$ cat config.mk
export PLATFORM = asap7
export DESIGN_NAME = light_sequencer
export DESIGN_NICKNAME = d
export VERILOG_FILES = /design/src/rtl/light_pkg.sv /design/src/rtl/tick_gen.sv /design/src/rtl/light_sequencer.sv
export SDC_FILE = /design/constraint.sdc
export NUM_CORES = 1
export LEC_CHECK = 0
export BUFFER_PORTS_ARGS = -buffer_cell BUFx4_ASAP7_75t_R
export CAP_MARGIN = 20
export CELL_PAD_IN_SITES_DETAIL_PLACEMENT = 0
export CELL_PAD_IN_SITES_GLOBAL_PLACEMENT = 1
export CORE_MARGIN = 1.5
export CORE_UTILIZATION = 49
export CORNER = BC
export DETAILED_ROUTE_END_ITERATION = 12
export GPL_ROUTABILITY_DRIVEN = 1
export PLACE_DENSITY = 0.92
export SLEW_MARGIN = 0
export SYNTH_ARGS = -nofsm -noshare
export SYNTH_HDL_FRONTEND = slang
export SYNTH_SLANG_ARGS = --single-unit
$ cat constraint.sdc
# times in ps, capacitances in fF
create_clock -name clk -period 280 [get_ports clk]
set_input_delay 14 -clock clk [delete_from_list [all_inputs] [get_ports clk]]
set_output_delay 14 -clock clk [all_outputs]
set_load 0.5 [all_outputs]
$ cat src/rtl/light_pkg.sv
// Shared types and constants for the line-pattern selector sequencer.
package light_pkg;
  localparam int SEL_W            = 6;
  localparam int DEFAULT_LAST_SEL = 59;

  typedef enum logic [1:0] {
    S_IDLE  = 2'd0,
    S_RUN   = 2'd1,
    S_PAUSE = 2'd2
  } state_t;
endpackage

$ cat src/rtl/tick_gen.sv
// Prescaler: counts enabled cycles and flags the last one of every CLK_DIV-cycle period.
module tick_gen #(
  parameter int CLK_DIV = 25000000,
  parameter int DIV_W   = 25
) (
  input  logic clk,
  input  logic rst_n,
  input  logic clr,
  input  logic en,
  output logic tick
);
  localparam logic [DIV_W-1:0] LAST_CNT = DIV_W'(CLK_DIV - 1);

  logic [DIV_W-1:0] count_q;
  logic [DIV_W-1:0] count_d;

  assign tick = en && (count_q == LAST_CNT);

  // The count only moves on enabled cycles, so a frozen value resumes exactly where it stopped.
  always_comb begin
    count_d = count_q;
    if (clr) begin
      count_d = '0;
    end else if (tick) begin
      count_d = '0;
    end else if (en) begin
      count_d = count_q + DIV_W'(1);
    end
  end

  always_ff @(posedge clk or negedge rst_n) begin
    if (!rst_n) begin
      count_q <= '0;
    end else begin
      count_q <= count_d;
    end
  end
endmodule

$ cat src/rtl/light_sequencer.sv
// Steps the shared line-pattern selector through 0..LAST_SEL at a prescaled rate,
// with start/stop/pause control and one-shot or looping frames.
module light_sequencer
  import light_pkg::*;
#(
  parameter int CLK_DIV  = 25000000,
  parameter int LAST_SEL = DEFAULT_LAST_SEL,
  parameter int DIV_W    = 25
) (
  input  logic             clk,
  input  logic             rst_n,
  input  logic             start,
  input  logic             stop,
  input  logic             pause,
  input  logic             loop,
  output logic [SEL_W-1:0] sel,
  output logic             running,
  output logic             step,
  output logic             frame_done
);
  localparam logic [SEL_W-1:0] LAST = SEL_W'(LAST_SEL);

  state_t           state_q, state_d;
  logic [SEL_W-1:0] sel_q, sel_d;
  logic             running_q, running_d;
  logic             step_q, step_d;
  logic             frame_done_q, frame_done_d;
  logic             div_clr;
  logic             div_en;
  logic             tick;

  // Prescaler advances only on cycles where neither stop nor pause is holding the frame.
  assign div_clr = (state_q == S_IDLE) || stop;
  assign div_en  = (state_q != S_IDLE) && !stop && !pause;

  tick_gen #(
    .CLK_DIV(CLK_DIV),
    .DIV_W  (DIV_W)
  ) u_tick_gen (
    .clk  (clk),
    .rst_n(rst_n),
    .clr  (div_clr),
    .en   (div_en),
    .tick (tick)
  );

  always_comb begin
    state_d      = state_q;
    sel_d        = sel_q;
    running_d    = running_q;
    step_d       = 1'b0;
    frame_done_d = 1'b0;
    case (state_q)
      S_IDLE: begin
        if (start && !stop) begin
          state_d   = S_RUN;
          sel_d     = '0;
          running_d = 1'b1;
        end
      end
      S_RUN, S_PAUSE: begin
        if (stop) begin
          state_d   = S_IDLE;
          sel_d     = '0;
          running_d = 1'b0;
        end else if (pause) begin
          state_d = S_PAUSE;
        end else begin
          // A release cycle counts as a running cycle, so pausing never loses step time.
          state_d = S_RUN;
          if (tick) begin
            step_d = 1'b1;
            if (sel_q == LAST) begin
              sel_d        = '0;
              frame_done_d = 1'b1;
              if (!loop) begin
                state_d   = S_IDLE;
                running_d = 1'b0;
              end
            end else begin
              sel_d = sel_q + SEL_W'(1);
            end
          end
        end
      end
      default: begin
        state_d   = S_IDLE;
        sel_d     = '0;
        running_d = 1'b0;
      end
    endcase
  end

  always_ff @(posedge clk or negedge rst_n) begin
    if (!rst_n) begin
      state_q      <= S_IDLE;
      sel_q        <= '0;
      running_q    <= 1'b0;
      step_q       <= 1'b0;
      frame_done_q <= 1'b0;
    end else begin
      state_q      <= state_d;
      sel_q        <= sel_d;
      running_q    <= running_d;
      step_q       <= step_d;
      frame_done_q <= frame_done_d;
    end
  end

  assign sel        = sel_q;
  assign running    = running_q;
  assign step       = step_q;
  assign frame_done = frame_done_q;
endmodule

$ cat asap7_excerpts/config.mk
# From asap7/config.mk (excerpt)
# A value set with ?= is a default, which the design's own settings replace.
export DONT_USE_CELLS          = *x1p*_ASAP7* *xp*_ASAP7*
export DONT_USE_CELLS          += SDF* ICG*
export IO_PLACER_H             ?= M4
export IO_PLACER_V             ?= M5
export MIN_ROUTING_LAYER       ?= M2
export MIN_CLK_ROUTING_LAYER   ?= M4
export MAX_ROUTING_LAYER       ?= M7
$ cat asap7_excerpts/tech.lef
# From asap7/lef/asap7_tech_1x_201209.lef (excerpt)
LAYER M2
  TYPE ROUTING ;
  DIRECTION HORIZONTAL ;
  WIDTH 0.018 ;
  PITCH 0.045 0.036 ;
END M2
LAYER M3
  TYPE ROUTING ;
  DIRECTION VERTICAL ;
  PITCH 0.036 ;
  WIDTH 0.018 ;
END M3
LAYER M4
  TYPE ROUTING ;
  DIRECTION HORIZONTAL ;
  PITCH 0.048 ;
  WIDTH 0.024 ;
END M4
LAYER M5
  TYPE ROUTING ;
  DIRECTION VERTICAL ;
  PITCH 0.048 ;
  WIDTH 0.024 ;
END M5
LAYER M6
  TYPE ROUTING ;
  DIRECTION HORIZONTAL ;
  PITCH 0.064 ;
  WIDTH 0.032 ;
END M6
LAYER M7
  TYPE ROUTING ;
  DIRECTION VERTICAL ;
  PITCH 0.064 ;
  WIDTH 0.032 ;
  TYPE ROUTING ;
  DIRECTION VERTICAL ;
END M7
# From asap7/lef/asap7sc7p5t_28_R_1x_220121a.lef (excerpt)
SITE asap7sc7p5t
  CLASS CORE ;
  SIZE 0.054 BY 0.270 ;
END asap7sc7p5t
$ cat asap7_excerpts/setRC.tcl
# From asap7/setRC.tcl (excerpt)
# Resistance in kohm and capacitance in fF, per um of wire. Final timing uses extracted values instead.
set_layer_rc -layer M2 -resistance 4.62311E-02 -capacitance 1.84542E-01
set_layer_rc -layer M3 -resistance 3.63251E-02 -capacitance 1.53955E-01
set_layer_rc -layer M4 -resistance 2.03083E-02 -capacitance 1.89434E-01
set_layer_rc -layer M5 -resistance 1.93005E-02 -capacitance 1.71593E-01
set_layer_rc -layer M6 -resistance 1.18619E-02 -capacitance 1.76146E-01
set_layer_rc -layer M7 -resistance 1.25311E-02 -capacitance 1.47030E-01
set_wire_rc -signal -resistance 3.23151E-02 -capacitance 1.73323E-01
set_wire_rc -clock -resistance 5.13971E-02 -capacitance 1.44549E-01
$ cat asap7_excerpts/cells.lib
/* Parts of the Liberty data used for synthesis and timing (excerpt, values as in the source). It
   holds, for a selection of cell families, the type with the most total area after synthesis of the
   first run. Some cells of the worst setup path after synthesis of the first run are included.
   Delay tables are given for some arcs of that path. The other tables are samples, cut to their
   first index points. All files have the units and conditions of the first. Everything else is left
   out. */
/* asap7/lib/NLDM/asap7sc7p5t_INVBUF_RVT_FF_nldm_220122.lib.gz */
library (asap7sc7p5t_INVBUF_RVT_FF_nldm_211120) {
  delay_model : table_lookup;
  capacitive_load_unit (1,ff);
  leakage_power_unit : "1pW";
  time_unit : "1ps";
  voltage_unit : "1V";
  nom_temperature : 0;
  nom_voltage : 0.77;
  operating_conditions (PVT_0P77V_0C) {
    process : 1;
    temperature : 0;
    voltage : 0.77;
  }
  lu_table_template (delay_template_7x7_x1) {
    variable_1 : input_net_transition;
    variable_2 : total_output_net_capacitance;
  }
  cell (BUFx6f_ASAP7_75t_R) {
    area : 0.1458;
    pin (Y) {
      direction : output;
      function : "A";
      timing () {
        related_pin : "A";
        timing_sense : positive_unate;
        timing_type : combinational;
        cell_fall (delay_template_7x7_x1) {
          index_1 ("5, 10, 20, 40, 80, 160, 320");
          index_2 ("2.88, 5.76, 11.52, 23.04, 46.08, 92.16, 184.32");
          values ( \
            "11.6621, 13.293, 16.0337, 20.8956, 30.1405, 48.369, 84.7359", \
            "13.3651, 14.9841, 17.745, 22.5971, 31.841, 50.0699, 86.4332", \
            "16.4406, 18.0847, 20.795, 25.6444, 34.9128, 53.1437, 89.5148", \
            "20.8547, 22.59, 25.426, 30.38, 39.6808, 57.9089, 94.2168", \
            "27.0463, 28.9333, 31.9833, 37.1106, 46.4456, 64.7215, 101.006", \
            "35.7222, 37.8226, 41.1084, 46.4533, 55.8543, 74.0139, 110.301", \
            "48.2373, 50.5824, 54.2681, 60.1279, 69.7688, 87.9994, 124.265" \
          );
        }
      }
    }
    pin (A) {
      direction : input;
      capacitance : 1.33316;
    }
  }
}
/* asap7/lib/NLDM/asap7sc7p5t_OA_RVT_FF_nldm_211120.lib.gz */
library (asap7sc7p5t_OA_RVT_FF_nldm_211120) {
  cell (OAI21x1_ASAP7_75t_R) {
    area : 0.11664;
    leakage_power () {
      value : 91.5746;
    }
    pin (Y) {
      direction : output;
      function : "(!A1 * !A2) + (!B)";
    }
    pin (A1) {
      direction : input;
      capacitance : 1.23921;
    }
    pin (A2) {
      direction : input;
      capacitance : 1.07892;
    }
    pin (B) {
      direction : input;
      capacitance : 1.37889;
    }
  }
}
/* asap7/lib/NLDM/asap7sc7p5t_SIMPLE_RVT_FF_nldm_211120.lib.gz */
library (asap7sc7p5t_SIMPLE_RVT_FF_nldm_250407) {
  lu_table_template (delay_template_7x7) {
    variable_1 : input_net_transition;
    variable_2 : total_output_net_capacitance;
  }
  power_lut_template (power_template_7x7) {
    variable_1 : input_transition_time;
    variable_2 : total_output_net_capacitance;
  }
  cell (AND3x1_ASAP7_75t_R) {
    area : 0.08748;
    cell_leakage_power : 64.4823;
    leakage_power () {
      value : 64.4823;
    }
    pin (Y) {
      direction : output;
      function : "(A * B * C)";
    }
    pin (A) {
      direction : input;
      capacitance : 0.653322;
    }
    pin (B) {
      direction : input;
      capacitance : 0.612447;
    }
    pin (C) {
      direction : input;
      capacitance : 0.645417;
    }
  }
  cell (OR3x1_ASAP7_75t_R) {
    area : 0.08748;
    cell_leakage_power : 72.8067;
    leakage_power () {
      value : 72.8067;
    }
    pin (Y) {
      direction : output;
      function : "(A) + (B) + (C)";
      timing () {
        related_pin : "C";
        timing_sense : positive_unate;
        timing_type : combinational;
        cell_fall (delay_template_7x7) {
          index_1 ("5, 10, 20, 40, 80, 160, 320");
          index_2 ("0.72, 1.44, 2.88, 5.76, 11.52, 23.04, 46.08");
          values ( \
            "19.7481, 22.3152, 26.5745, 33.9556, 47.627, 74.3527, 127.546", \
            "20.6325, 23.1986, 27.4568, 34.8433, 48.5186, 75.2448, 128.466", \
            "22.3352, 24.8895, 29.1497, 36.5426, 50.231, 76.9363, 130.167", \
            "24.8863, 27.5249, 31.9081, 39.4055, 53.1461, 79.8719, 133.097", \
            "28.8688, 31.6153, 36.1276, 43.787, 57.6517, 84.5071, 137.781", \
            "35.5537, 38.5003, 43.2339, 51.0964, 65.1403, 92.0723, 145.468", \
            "46.9844, 50.262, 55.4162, 63.687, 78.1133, 105.19, 158.615" \
          );
        }
      }
      internal_power () {
        related_pin : "C";
        rise_power (power_template_7x7) {
          index_1 ("5, 10, 20");
          index_2 ("0.72, 1.44, 2.88");
          values ( \
            "0.327337, 0.338049, 0.346841", \
            "0.319188, 0.327706, 0.337795", \
            "0.311544, 0.319161, 0.328549" \
          );
        }
      }
    }
    pin (A) {
      direction : input;
      capacitance : 0.653695;
    }
    pin (B) {
      direction : input;
      capacitance : 0.613187;
    }
    pin (C) {
      direction : input;
      capacitance : 0.646268;
    }
  }
}
/* asap7/lib/NLDM/asap7sc7p5t_SEQ_RVT_FF_nldm_220123.lib */
library (asap7sc7p5t_SEQ_RVT_FF_nldm_220123) {
  lu_table_template (delay_template_7x7) {
    variable_1 : input_net_transition;
    variable_2 : total_output_net_capacitance;
  }
  power_lut_template (passive_power_template_7x1) {
    variable_1 : input_transition_time;
  }
  cell (DFFASRHQNx1_ASAP7_75t_R) {
    area : 0.37908;
    leakage_power () {
      value : 190.671;
    }
    pin (QN) {
      direction : output;
      function : "IQN";
      timing () {
        related_pin : "CLK";
        timing_sense : non_unate;
        timing_type : rising_edge;
        cell_fall (delay_template_7x7) {
          index_1 ("5, 10, 20, 40, 80, 160, 320");
          index_2 ("0.72, 1.44, 2.88, 5.76, 11.52, 23.04, 46.08");
          values ( \
            "36.5224, 40.4407, 46.7566, 56.3899, 71.9257, 99.6584, 153.253", \
            "38.0546, 41.9779, 48.2945, 57.9249, 73.4601, 101.169, 154.744", \
            "40.8568, 44.7739, 51.0991, 60.73, 76.2625, 103.966, 157.508", \
            "45.0069, 48.9207, 55.2367, 64.8754, 80.4174, 108.155, 161.747", \
            "50.5199, 54.4289, 60.7485, 70.3828, 85.9414, 113.695, 167.257", \
            "57.7569, 61.6462, 67.9493, 77.5765, 93.1119, 120.851, 174.49", \
            "66.8251, 70.6945, 76.9778, 86.5942, 102.135, 129.85, 183.41" \
          );
        }
      }
    }
    pin (CLK) {
      direction : input;
      capacitance : 0.503152;
      internal_power () {
        when : "(!D * !RESETN * !SETN * !QN)";
        rise_power (passive_power_template_7x1) {
          index_1 ("5, 10, 20");
          values ( \
            "0.3345, 0.32966, 0.324972" \
          );
        }
      }
    }
    pin (D) {
      direction : input;
      capacitance : 0.623429;
    }
    pin (RESETN) {
      direction : input;
      capacitance : 0.802909;
    }
    pin (SETN) {
      direction : input;
      capacitance : 1.16446;
    }
    ff (IQN,IQNN) {
      clear : "!SETN";
      clocked_on : "CLK";
      next_state : "!D";
      preset : "!RESETN";
    }
  }
}
**The excerpt's cells in the synthesized netlist of the first run**

Cells by type:

| library cell | count | area (µm²) |
|---|---|---|
| DFFASRHQNx1 | 36 | 13.647 |
| OR3x1 | 23 | 2.012 |
| AND3x1 | 19 | 1.662 |
| OAI21x1 | 10 | 1.166 |
| BUFx6f | 2 | 0.292 |
| types not in the excerpt (21) | 134 | 12.276 |
| total | 224 | 31.055 |

**Cell delays on the worst setup path before layout of the first run**

No wires, ideal clock.

- Path type: reg-to-reg
- Clock arrival at the launching flip-flop: 0.0 ps

Arcs:

| library cell | pins | transitions | input transition (ps) | output load (fF) | arc delay (ps) | arrival at the output (ps) |
|---|---|---|---|---|---|---|
| DFFASRHQNx1 | CLK -> QN | rise -> fall | 0.0 | 1.33 | 38.3 | 38.3 |
| BUFx6f | A -> Y | fall -> fall | 18.3 | 6.36 | 17.8 | 56.2 |
| OR5x1 | C -> Y | fall -> fall | 9.1 | 2.36 | 37.0 | 93.1 |
| OR4x2 | D -> Y | fall -> fall | 20.2 | 4.33 | 39.8 | 133.0 |
| OR3x1 | C -> Y | fall -> fall | 19.7 | 1.33 | 24.4 | 157.4 |
| BUFx6f | A -> Y | fall -> fall | 11.6 | 7.46 | 16.3 | 173.7 |
| OR5x1 | D -> Y | fall -> fall | 9.8 | 1.68 | 35.9 | 209.6 |
| XOR2x2 | B -> Y | fall -> rise | 16.8 | 1.09 | 26.7 | 236.4 |
| AND2x4 | B -> Y | rise -> rise | 8.0 | 0.62 | 13.0 | 249.4 |

- Arrival time: 249.4 ps
- Required time: 265.4 ps
- Setup slack: 16.1 ps

==> out/summary.md, run 1 <==
Number of failing setup endpoints in the final timing report: 0. After clock tree synthesis, the clock-pin slew on the worst setup and hold paths is 28 ps. Buffers placed on the I/O ports in this run total 14. After routing the design area is 36.6 um^2. For this block, wires on M2 add up to 229 um.

CTS saw 36 sinks. The wire-length estimate of the detail-placed layout is 408 um. The total overflow left after global routing is 0. The cell area power density was 8230 nW/um^2. The worst setup slack for register-to-register paths was 21 ps; the worst-margin pin slew was 128 ps. The run gives 0.0582 as the total global-route track usage. The cell area that synthesis handed to floorplanning was 31.1 um^2. For the power dissipated by switching net loads, the log shows 0.110 mW. The relative slew slack is 0.600, and the parity-gate share of the synthesized area counting xor and xnor cells is 0.0362. Adder-cell area share of the yosys netlist: 0. The cell class contributing the biggest share of worst-path delay was simple AND/OR/NAND/NOR gates. The number of clock buffers added by TritonCTS is 5. Traced cell by cell, the critical path runs through OR5x1 -> OR4x2 -> OR3x1 -> BUFx3 -> OR4x1 -> NAND2x1 -> AND3x1. For this run, design rule violations remaining after detail routing come to 0. The vertical extent of the die is 11.0 um, and the chip width is 11.0 um. The run gives 0 as the remaining number of nets flagged by the antenna check after routing. The sequential share of power was 0.393. The type of element launching the critical path is a register. In the routed layout, each cell is associated on average with a via count of 6.62. In this run the number of H-tree levels came out at 2. The total of flip-flops plus latches after synthesis was 36.

In the final layout, the multi-input gates occupy 15.4 um^2. The ratio of final minimum period to clock period works out to 0.926. The worst path arrival time is 285 ps, and the placeable core area is 62.2 um^2.

The worst hold path class is primary input to register. The number of antenna diodes in the final layout is 0. Entering global routing, the biggest net connects 37 pins.

Across all layers, the routed design uses 2259 vias. The floorplan step defined a die boundary enclosing 120 um^2. In the layout the commonest cells are DFFASRHQNx1, TIEHIx1, INVx1.

For this run, the number of standard cells in the final layout without fillers is 341. The critical path in this run is classified as register to register. The number of placed instances, taps included, is 330. The part of the power in the clock network is 0.413. The tools report the number of nets at the end of the flow as 288.

The run finished with clean final reports. The analysis attributes to cell leakage a power of 18.4 nW. The deepest clock path buffer count was 2.

The relative area change from synthesis to final layout works out to 17.8%. A synthesized cell averages 0.139 um^2. Once the clock tree was built, the resizer swapped 0 gates to a different size. The proportion of layout cells with a drive suffix above 1 was 0.290; the post-CTS setup buffer count was 0. The wire length of the first global-routing pass was 934 um. For the final routed database, the setup TNS stands at 0 ps. The cell row count was 29; the total M4 wirelength after detailed routing was 42 um. For the final number of hold-violating endpoints, the log shows 0.

The tools report the cell at the root of the clock tree as BUFx2. Worst hold path startpoint: start. The final critical-path required period is 259 ps, and the buffer and inverter count on the worst path is 1. The tools report the number of I/O pins as 15. The critical path depth in cells works out to 7. After the first detailed-routing iteration, the DRC count stood at 53. Tracing the worst setup path back leads to its startpoint at u_tick_gen.count_q[9]. For the core utilization of the finished layout, the log shows 0.589. The run gives 0 as the max-slew violation count. The share of the yosys chip area belonging to registers was 0.439. The netlist uses 26 different library cells. Fill cells in the final layout number 352.

The average wire per cell in the routed design was 1.65 um; the number of iterations in the first detailed-routing pass was 3. Weighted congestion reported at the end of routability-driven placement: 0.524. The required arrival time at the worst endpoint is 306 ps.

In the detailed route, the total length drawn on M3 is 275 um. The share of the synthesized area in compound gates (AO/OA/AOI/OAI) is 0.115. The clock network latency to the later pin of the worst-skew pair came out at 40 ps. Between clock sinks in the finished design, the worst skew comes to 3.85 ps. Max-cap violations in this run came to 0. Master of the slowest instance on the critical path: DFFASRHQNx1.

Of all nets on the critical path, the largest fanout is 5. The tools report the maximum VDD drop as 2.35 mV. TritonCTS built the clock tree. By area, the combinational part of the netlist is dominated by simple AND/OR/NAND/NOR gates. The worst register-to-register path has a depth of 7. The placed instances occupy a cell area of 35.6 um^2.

For the register area, the log shows 13.6 um^2. Internal power comes to 0.191 mW. The worst register-to-register path ends at u_tick_gen.count_q[23]. The synthesis warning total was 1; the simple-gate share of the synthesized area was 0.343. STA classifies the critical path endpoint as a register.

Following the worst setup path forward leads to its endpoint at u_tick_gen.count_q[23]. Based on the critical path, the design can be clocked at up to 3860 MHz. The part of the power in combinational logic was 0.194; the net switching fraction of the power was 0.366. After detailed routing, the total wire length is 561 um.

After technology mapping, the gate count stands at 224. For this run, the slowest stage of the critical path takes 57 ps. The run gives 0.500 as the effective utilization at floorplan.

Setup repair after global routing left no endpoint under its margin. The via count of the first global-routing pass came out at 2026. Origin of the critical flop-to-flop path: u_tick_gen.count_q[9].
## state kept, by name, summed over array words and instances (netlist names)
| signal | cells |
|---|---|
| frame_done | 1 |
| sel | 6 |
| running | 1 |
| state_q | 2 |
| step | 1 |
| u_tick_gen.count_q | 25 |
## cell type report
type / count / area share
timing repair buffer: 26 / 0.0665
clock inverter: 2 / 0.00438
inverter: 26 / 0.0311
tie: 36 / 0.0430
multi-input combinational: 151 / 0.420
sequential: 36 / 0.373
clock buffer: 6 / 0.0163
tap: 58 / 0.0462
## cells by family (layout without fill, tap and decap cells)
kind of cell,after synthesis,after routing
simple gates,112,112
flops,36,36
buf+inv,36,60
compound gates,32,32
xor+xnor,7,7
other cells,1,36
## cells in the mapped netlist (all sizes together)
cell type | n | share of area
DFFASRHQN | 36 | 0.44
NOR2 | 4 | 0.011
NOR3 | 3 | 0.015
OR3 | 26 | 0.077
AND3 | 19 | 0.054
OR4 | 14 | 0.046
OA211 | 4 | 0.015
OA221 | 1 | 0.0075
TIEHI | 1 | 0.0014
XOR2 | 4 | 0.021
BUF | 10 | 0.028
AND2 | 14 | 0.041
INV | 26 | 0.037
OR2 | 13 | 0.037
AO21 | 7 | 0.020
OAI21 | 10 | 0.038
XNOR2 | 3 | 0.015
OA21 | 5 | 0.016
AO32 | 1 | 0.0038
AOI21 | 4 | 0.015
NAND2 | 11 | 0.031
OR5 | 8 | 0.030
## routing by layer
metal  vias to the layer above  share of wire  global-route usage
M7                           -              0                   0
M6                           0              0                   0
M5                           0          0.025              0.0167
M4                          16          0.075              0.0162
M3                         114           0.49               0.116
M2                        1275           0.41               0.133
M1                         854              -                   -
## how the worst min path moves through the flow
stage	to	slack [ps]	cells after the start
after floorplan	frame_done	-3	0
after global placement	u_tick_gen.count_q[22]	29	1
after detailed placement	u_tick_gen.count_q[22]	28	1
after CTS	state_q[1]	0.9	2
after global routing	state_q[0]	0.5	3
final	state_q[0]	2	3
## power groups by stage
stage | Combinational, mW | Clock (mW) | Sequential (mW)
3_5_place_dp | 0.0571 | 0 | 0.122
2_1_floorplan | 0.0419 | 0 | 0.123
5_1_grt | 0.0615 | 0.131 | 0.119
6_report | 0.0584 | 0.124 | 0.118
4_1_cts | 0.0578 | 0.125 | 0.118
3_3_place_gp | 0.0569 | 0 | 0.122
## through the flow
stage / setup slack (ps) / hold slack (ps) / power, mW
floorplan: 16.1 / -2.90 / 0.165
global placement: 32.4 / 28.8 / 0.179
detailed placement: 27.4 / 28.4 / 0.179
CTS: 22.5 / 0.897 / 0.301
global route: 15.6 / 0.527 / 0.311
finish: 20.8 / 1.98 / 0.301
## what timing repair did
| item | 4_1_cts | 5_1_grt |
|---|---|---|
| endpoints found under the setup margin | 0 | 0 |
| endpoints found under the hold margin | 36 | 1 |
| hold buffers | 2 | 1 |
## worst reg2reg max path: stages, from the launching register on
cell and delay, ps:
DFFASRHQNx1 57, OR5x1 42, OR4x2 35, OR3x1 31, BUFx3 22, OR4x1 31, NAND2x1 10, AND3x1 18
Note: power is estimated with default switching activity, not from simulation.
==> run 2, diff against run 1 <==
--- a/config.mk
+++ b/config.mk
@@ -5,14 +5,14 @@
 export SDC_FILE = /design/constraint.sdc
 export NUM_CORES = 1
 export LEC_CHECK = 0
-export BUFFER_PORTS_ARGS = -buffer_cell BUFx4_ASAP7_75t_R
 export CAP_MARGIN = 20
 export CELL_PAD_IN_SITES_DETAIL_PLACEMENT = 0
 export CELL_PAD_IN_SITES_GLOBAL_PLACEMENT = 1
 export CORE_MARGIN = 1.5
-export CORE_UTILIZATION = 49
+export CORE_UTILIZATION = 51
 export CORNER = BC
 export DETAILED_ROUTE_END_ITERATION = 12
+export DONT_BUFFER_PORTS = 1
 export GPL_ROUTABILITY_DRIVEN = 1
 export PLACE_DENSITY = 0.92
 export SLEW_MARGIN = 0
==> out/summary.md, run 2 (synthesis results as in run 1) <==
Traced cell by cell, the critical path runs through OR5x1 -> OR4x2 -> OR3x1 -> BUFx3 -> OR4x1 -> NAND2x1 -> AND3x1. Summed over all layers, the global routing overflow is 0. Counting every sink on the clock net gives 36. The post-detailed-placement cell area is 34.1 um^2, and the part of the power in combinational logic is 0.173.

15 I/O pins were placed. In this run the worst path has a maximum fanout of 6. The number of cells on the worst reg-to-reg path is 7. The register with the most flip-flops in the layout has 25 of them. The end point of the most critical hold path was sel[3].

At the placement stage, the worst setup path has a slack of 25.9 ps. The tools report the number of iterations in the first detailed-routing pass as 3. The average wire per cell in the routed design came out at 1.70 um. After detailed routing, the M3 layer carries 274 um of wire.

The overall power consumption is 0.293 mW. In this run the most critical hold path is launched from stop. The worst setup slack for register-to-register paths was 19 ps.

The min-delay analysis places its worst path in the category primary input to register. The cell row count was 28; the worst-margin pin slew was 120 ps. For the final database, setup skew stands at 4.16 ps. Entering global routing, the biggest net connects 37 pins. Effective utilization at floorplan: 0.528.

Reported max-cap violation count: 0. Once detailed placement completed, the half-perimeter wirelength came to 405 um. Once routing completed, OpenROAD measured the worst setup slack at 19.3 ps. In the layout the commonest cells are DFFASRHQNx1, TIEHIx1, INVx1. The run gives 281 as the number of nets at the end of the flow. The ratio of routed vias to standard cells is 6.57, and the number of DRC violations after detailed-routing iteration 0 is 45.

After clock tree synthesis, the repair step resized 0 gates. Detailed routing inserted a total of 2182 vias. Setup total negative slack on the finished layout was measured at 0 ps.

In this run the critical register-to-register path is captured at u_tick_gen.count_q[23]. Clock latency on the worst-skew pair, taken at its later pin, is 39 ps. In this run the remaining antenna-violating nets after routing total 0.

The placeable core area is 58.8 um^2, and the total M4 wirelength after detailed routing is 59 um. Cell internal power was estimated by the tool at 0.191 mW. Setup violations remaining at the end of the flow were counted as 0. The first global-routing pass estimated 914 um of wire. Setup repair after global routing left no endpoint under its margin.

The analysis attributes to net switching a power of 0.102 mW. In this run the static leakage power is 17.4 nW. The die is 10.8 um tall. The total global-route track usage is 0.0622.

Routability-driven placement finished with a final weighted congestion of 0.520. Final hold analysis gives a worst-case slack of 1.60 ps. Sequential share of power: 0.409. Among cell families on the critical path, the largest total delay comes from simple AND/OR/NAND/NOR gates.

Summing all non-filler instances in the final layout gives an area of 35.6 um^2. For the part of the power in the clock network, the log shows 0.418. The H-tree was split into 2 levels.

The number of hold buffers added after CTS is 8. The worst path arrival time came out at 286 ps. In this design, the stage delay of the slowest critical-path cell is 54 ps.

The worst hold path depth came out at 3. The run gives 13.6 um^2 as the register area. Number of inserted diodes: 0. The maximum VDD drop came out at 2.65 mV. The floorplan step defined a die boundary enclosing 117 um^2.

The die is 10.8 um wide. The total of buffers placed on input and output ports works out to 0. The type of element launching the critical path is a register. The count of unresolved DRC violations after routing is 0.

The logs give 2 for the deepest clock path buffer count and 0 for the post-CTS setup buffer count. The master of the slowest instance on the critical path is DFFASRHQNx1. The final critical-path required period is 261 ps. The worst setup path is of the register to register kind.

For this run, the top clock speed supported by timing is 3840 MHz. For the final number of hold-violating endpoints, the log shows 0. Register with the most flip-flops: u_tick_gen.count_q. The via count of the first global-routing pass is 1947. TritonCTS built the clock tree. The cell sitting at the root of the clock tree is a BUFx2. The net switching fraction of the power came out at 0.347.

The run gives 306 ps as the required arrival time at the worst endpoint. The origin of the critical flop-to-flop path was u_tick_gen.count_q[10]. The max-slew violation count is 0, and the clock edge transition at the registers on the reported setup and hold paths is 26 ps. The number of inserted filler cells in the final layout was 360; the proportion of layout cells with a drive suffix above 1 was 0.272. In the final routing, the length of wire on M2 measures 218 um. The flow ran to the end, and the final reports show no timing, DRC or antenna violations.

The buffer and inverter count on the worst path is 1. Summed over all layers, the routed wires come to 564 um. The cell area power density works out to 8220 nW/um^2. The logs give 15.4 um^2 for the total area of multi-input combinational cells and 5 for the clock buffer count from CTS.

The kind of end point of the critical path is a register. The relative area change from synthesis to final layout was 14.8%; the relative slew slack was 0.626. The ratio of final minimum period to clock period came out at 0.931.
## run 2: cell count changes in the layout (fill, tap and decap cells not counted)
| cell | previous run | this run |
|---|---|---|
| BUFx12 | 1 | 0 |
| BUFx8 | 0 | 2 |
| BUFx2 | 8 | 15 |
| INVx4 | 1 | 0 |
| BUFx4 | 14 | 0 |
## run 2: worst max-delay path by stage
| stage | slack, ps | startpoint | cells past startpoint | end |
|---|---|---|---|---|
| after global routing | 14 | u_tick_gen.count_q[10] | 7 | u_tick_gen.count_q[23] |
| after detailed placement | 26 | u_tick_gen.count_q[10] | 6 | u_tick_gen.count_q[24] |
| final | 19 | u_tick_gen.count_q[10] | 7 | u_tick_gen.count_q[23] |
| after global placement | 28 | u_tick_gen.count_q[10] | 6 | u_tick_gen.count_q[24] |
| after floorplan | 16 | u_tick_gen.count_q[6] | 8 | u_tick_gen.count_q[24] |
| after CTS | 21 | u_tick_gen.count_q[10] | 6 | u_tick_gen.count_q[24] |
## run 2: layer usage
metal  vias to the layer above  track usage  part of all wire
M7                           -            0                 0
M6                           0            0                 0
M5                           0       0.0154             0.021
M4                          19       0.0195              0.10
M3                         116        0.123              0.49
M2                        1207        0.145              0.39
M1                         840            -                 -
## run 2: power groups by stage
stage	clock network [mW]	registers (mW)	logic (mW)
after floorplan	0	0.123	0.0419
after global placement	0	0.123	0.0413
after detailed placement	0	0.124	0.0416
after CTS	0.125	0.120	0.0497
after global routing	0.131	0.120	0.0530
final	0.123	0.120	0.0506
## run 2: final cells by class
cell class / instances / area share
clock inverter: 1 / 0.00204
timing repair buffer: 19 / 0.0425
clock buffer: 7 / 0.0200
tap: 56 / 0.0458
sequential: 36 / 0.383
tie: 36 / 0.0442
inverter: 26 / 0.0319
multi-input combinational: 151 / 0.431
## run 2: per-stage QoR
step / std cells / utilization
after floorplan: 259 / -
after global placement: 314 / 0.581
after detailed placement: 314 / 0.581
after CTS: 330 / 0.604
after global routing: 332 / 0.606
final: 332 / 0.606
## run 2: tightest hold or removal path, stage by stage
cell    delay, ps
OR3x1          10
NOR3x1         10
OR3x1          20
==> run 3, diff against run 2 <==
--- a/config.mk
+++ b/config.mk
@@ -14,8 +14,10 @@
 export DETAILED_ROUTE_END_ITERATION = 12
 export DONT_BUFFER_PORTS = 1
 export GPL_ROUTABILITY_DRIVEN = 1
-export PLACE_DENSITY = 0.92
+export PLACE_DENSITY = 0.91
 export SLEW_MARGIN = 0
 export SYNTH_ARGS = -nofsm -noshare
 export SYNTH_HDL_FRONTEND = slang
+export SYNTH_HIERARCHICAL = 1
+export SYNTH_MINIMUM_KEEP_SIZE = 0
 export SYNTH_SLANG_ARGS = --single-unit
==> out/summary.md, run 3 <==
The cell row count was 27. The buffer and inverter count on the worst path was 1. The number of iterations in the first detailed-routing pass came out at 4.

The flow ran to the end, and the final reports show no timing, DRC or antenna violations. The logs give 0.614 for the core utilization of the finished layout and 371 um for the placed wire-length estimate after detailed placement. In the layout the commonest cells are DFFASRHQNx1, TIEHIx1, INVx1, OR4x1, AND2x2.

The share of the synthesized area in compound gates (AO/OA/AOI/OAI) was 0.0614. The logs give 504 um for the routed wire length and 0.0575 for the total global-route track usage. The slowest stage of the critical path belongs to the cell DFFASRHQNx1. The highest clock rate was 3830 MHz. The total of buffers placed on input and output ports came out at 0. The congestion estimate from routability-driven global placement came to 0.516. From synthesis to final layout, the design area changed by 13.8%. The fraction of synthesis flops using an asynchronous set or reset pin is 1.00, and the final critical-path required period is 261 ps. For the synthesis warning total, the log shows 33. The logs give 0.539 for the effective utilization at floorplan and 2.94 mV for the maximum VDD drop. For this block, the via count after detailed routing is 1980. The ratio of final minimum period to clock period is 0.934. The max-slew violation count is 0, and the M2 track demand over resource is 0.143. The logs give 0 for the leftover overflow at the end of global routing and 830 um for the wire length of the first global-routing pass. Data arrives at the worst endpoint at 287 ps.

Summed over all cells, the static leakage comes to 15.3 nW. The chip width works out to 10.7 um. The number of different library cells in the post-synthesis netlist came out at 31. The classification of the worst setup path was register to register. The placeable core area came out at 55.5 um^2. The required arrival time at the worst endpoint came out at 306 ps. The synthesized design contains 36 register bits. Along the worst path, the maximum fanout reaches 4.

The maximum cell stage delay along the critical path works out to 45 ps. The run gives 0.456 as the share of the yosys chip area belonging to registers. Register with the most flip-flops: u_tick_gen/count_q. CTS sink count: 36.

In this run the deepest clock path goes through 2 buffers. In this run the count of I/O pins placed on the die edge is 15. The commonest cells after synthesis are DFFASRHQNx1, INVx1, OR4x1. TritonCTS built the clock tree. Gates resized during post-CTS repair numbered 0. The number of inserted diodes came out at 0.

The parity-gate share of the synthesized area counting xor and xnor cells works out to 0.109. The H-tree was split into 2 levels. The register with the most flip-flops in the layout has 25 of them.

The proportion of layout cells with a drive suffix above 1 is 0.269, and the ratio of routed vias to standard cells is 6.53. The library cell with the highest instance count after synthesis is DFFASRHQNx1. Traced cell by cell, the critical path runs through AO21x1 -> NOR2x1 -> AND3x1 -> AND5x2 -> INVx1 -> OA211x2 -> OR4x1 -> OAI21x1 -> AND3x2.

The worst setup path is launched from a register. The tree is rooted in a BUFx2. By area, the combinational part of the netlist is dominated by simple AND/OR/NAND/NOR gates. The most instantiated flip-flop cell in the synthesis netlist was DFFASRHQNx1.

Setup repair after global routing left no endpoint under its margin. Clock tree synthesis inserted a total of 5 buffers. For the final number of hold-violating endpoints, the log shows 0. The tool flagged a number of max-cap violations equal to 0. The fraction of M3 tracks used by global routing was 0.101. Layer carrying the most global-route usage: M2. The clock edge transition at the registers on the reported setup and hold paths is 20 ps, and the cell count after synthesis is 201. The simple-gate share of the synthesized area is 0.333, and the cell area power density is 9140 nW/um^2.

Once detail routing completed, the nets flagged for antenna violations numbered 0. The global routing usage on M4 is 0.0208, and the worst-case clock skew is 3.14 ps. For the summed negative setup slack over all endpoints, the log shows 0 ps.

By area the synthesized netlist is led by DFFASRHQNx1, XOR2x2, OR4x1. The later pin in the worst-skew pair is clocked with a latency of 37 ps. Averaged over all synthesized cells, the footprint is 0.149 um^2. The tools report the kind of end point of the critical path as a register. The vertical extent of the die was 10.7 um.

The number of failing setup endpoints in the final timing report was 0. The worst-margin pin slew works out to 113 ps. The die covers 114 um^2. The relative slew slack was 0.646; the number of DRC violations after detailed-routing iteration 0 was 49. The post-synthesis instance area came out at 29.9 um^2. The average wire per cell in the routed design is 1.66 um. The run gives 257 as the number of nets at the end of the flow. The tools report the largest net degree at the start of global routing as 37. The leading area contributor after synthesis is DFFASRHQNx1. For the via count of the first global-routing pass, the log shows 1671.

The count of unresolved DRC violations after routing is 0, and the area share of the largest cell type after synthesis is 0.456. The worst hold path class was primary input to register. The adder-cell area share of the yosys netlist is 0. The cell class contributing the biggest share of worst-path delay was simple AND/OR/NAND/NOR gates.
-- run 3: changes by cell type after synthesis, sizes merged, moves of 7 or more --
cell	previous run	this run
OR3	26	17
BUF	10	3
XOR2	4	15
AND2	14	21
-- run 3: kinds of logic after synthesis --
logic type | count (synthesis)
compound gates | 17
xor+xnor | 20
buf+inv | 23
flops | 36
other cells | 2
simple gates | 103
-- run 3: area by class of cell --
type	count	area [um^2]
Clock buffer	5	0.365
Timing Repair Buffer	12	0.948
Tap cell	54	1.57
Inverter	20	0.875
Sequential cell	36	13.6
Multi-Input combinational cell	140	15.1
Fill cell	293	21.4
Tie cell	36	1.57
-- run 3: worst paths after layout --
| kind | to | from | slack (ps) | cells after the start |
|---|---|---|---|---|
| max | sel[5] | state_q[0] | 19 | 9 |
| min | state_q[1] | pause | 2 | 3 |
| max reg2reg | sel[5] | state_q[0] | 19 | 9 |
| min reg2reg | u_tick_gen/count_q[4] | u_tick_gen/count_q[4] | 49 | 2 |
| max in group asynchronous | u_tick_gen/count_q[15] | rst_n | 251 | 2 |
| min in group asynchronous | sel[1] | rst_n | 7 | 2 |
-- run 3: where the power goes --
part	leakage, nW	switching [mW]	internal, mW
logic	11.4	0.0635	0.0445
clock network	0.217	0.0563	0.0243
registers	3.61	0.00332	0.120
total	15.3	0.123	0.188
-- run 3: worst min-delay path, cell delays in order --
cell and delay (ps):
BUFx2 13, AND3x1 12, BUFx2 13
-- run 3: stage by stage --
step / setup slack (ps) / cell area, um^2 / hold slack, ps / total power [mW] / instances
floorplan: 2.47 / 31.4 / -2.90 / 0.212 / 235
global placement: 26.5 / 33.2 / -2.14 / 0.226 / 291
detailed placement: 21.6 / 33.2 / -1.98 / 0.226 / 291
CTS: 18.4 / 34.1 / 0.817 / 0.312 / 303
global route: 10.4 / 34.1 / 0.0639 / 0.325 / 303
finish: 18.6 / 34.1 / 2.15 / 0.311 / 303
-- run 3: repair_timing --
item | 4_1_cts | 5_1_grt
hold buffers | 7 | 0
setup buffers | 0 | 0
hold endpoints to repair | 43 | 0
-- run 3: layer usage --
metal,share of wire,wire length (um)
M2,0.41,208
M3,0.46,232
M4,0.093,47
M5,0.030,15
M6,0,0
M7,0,0
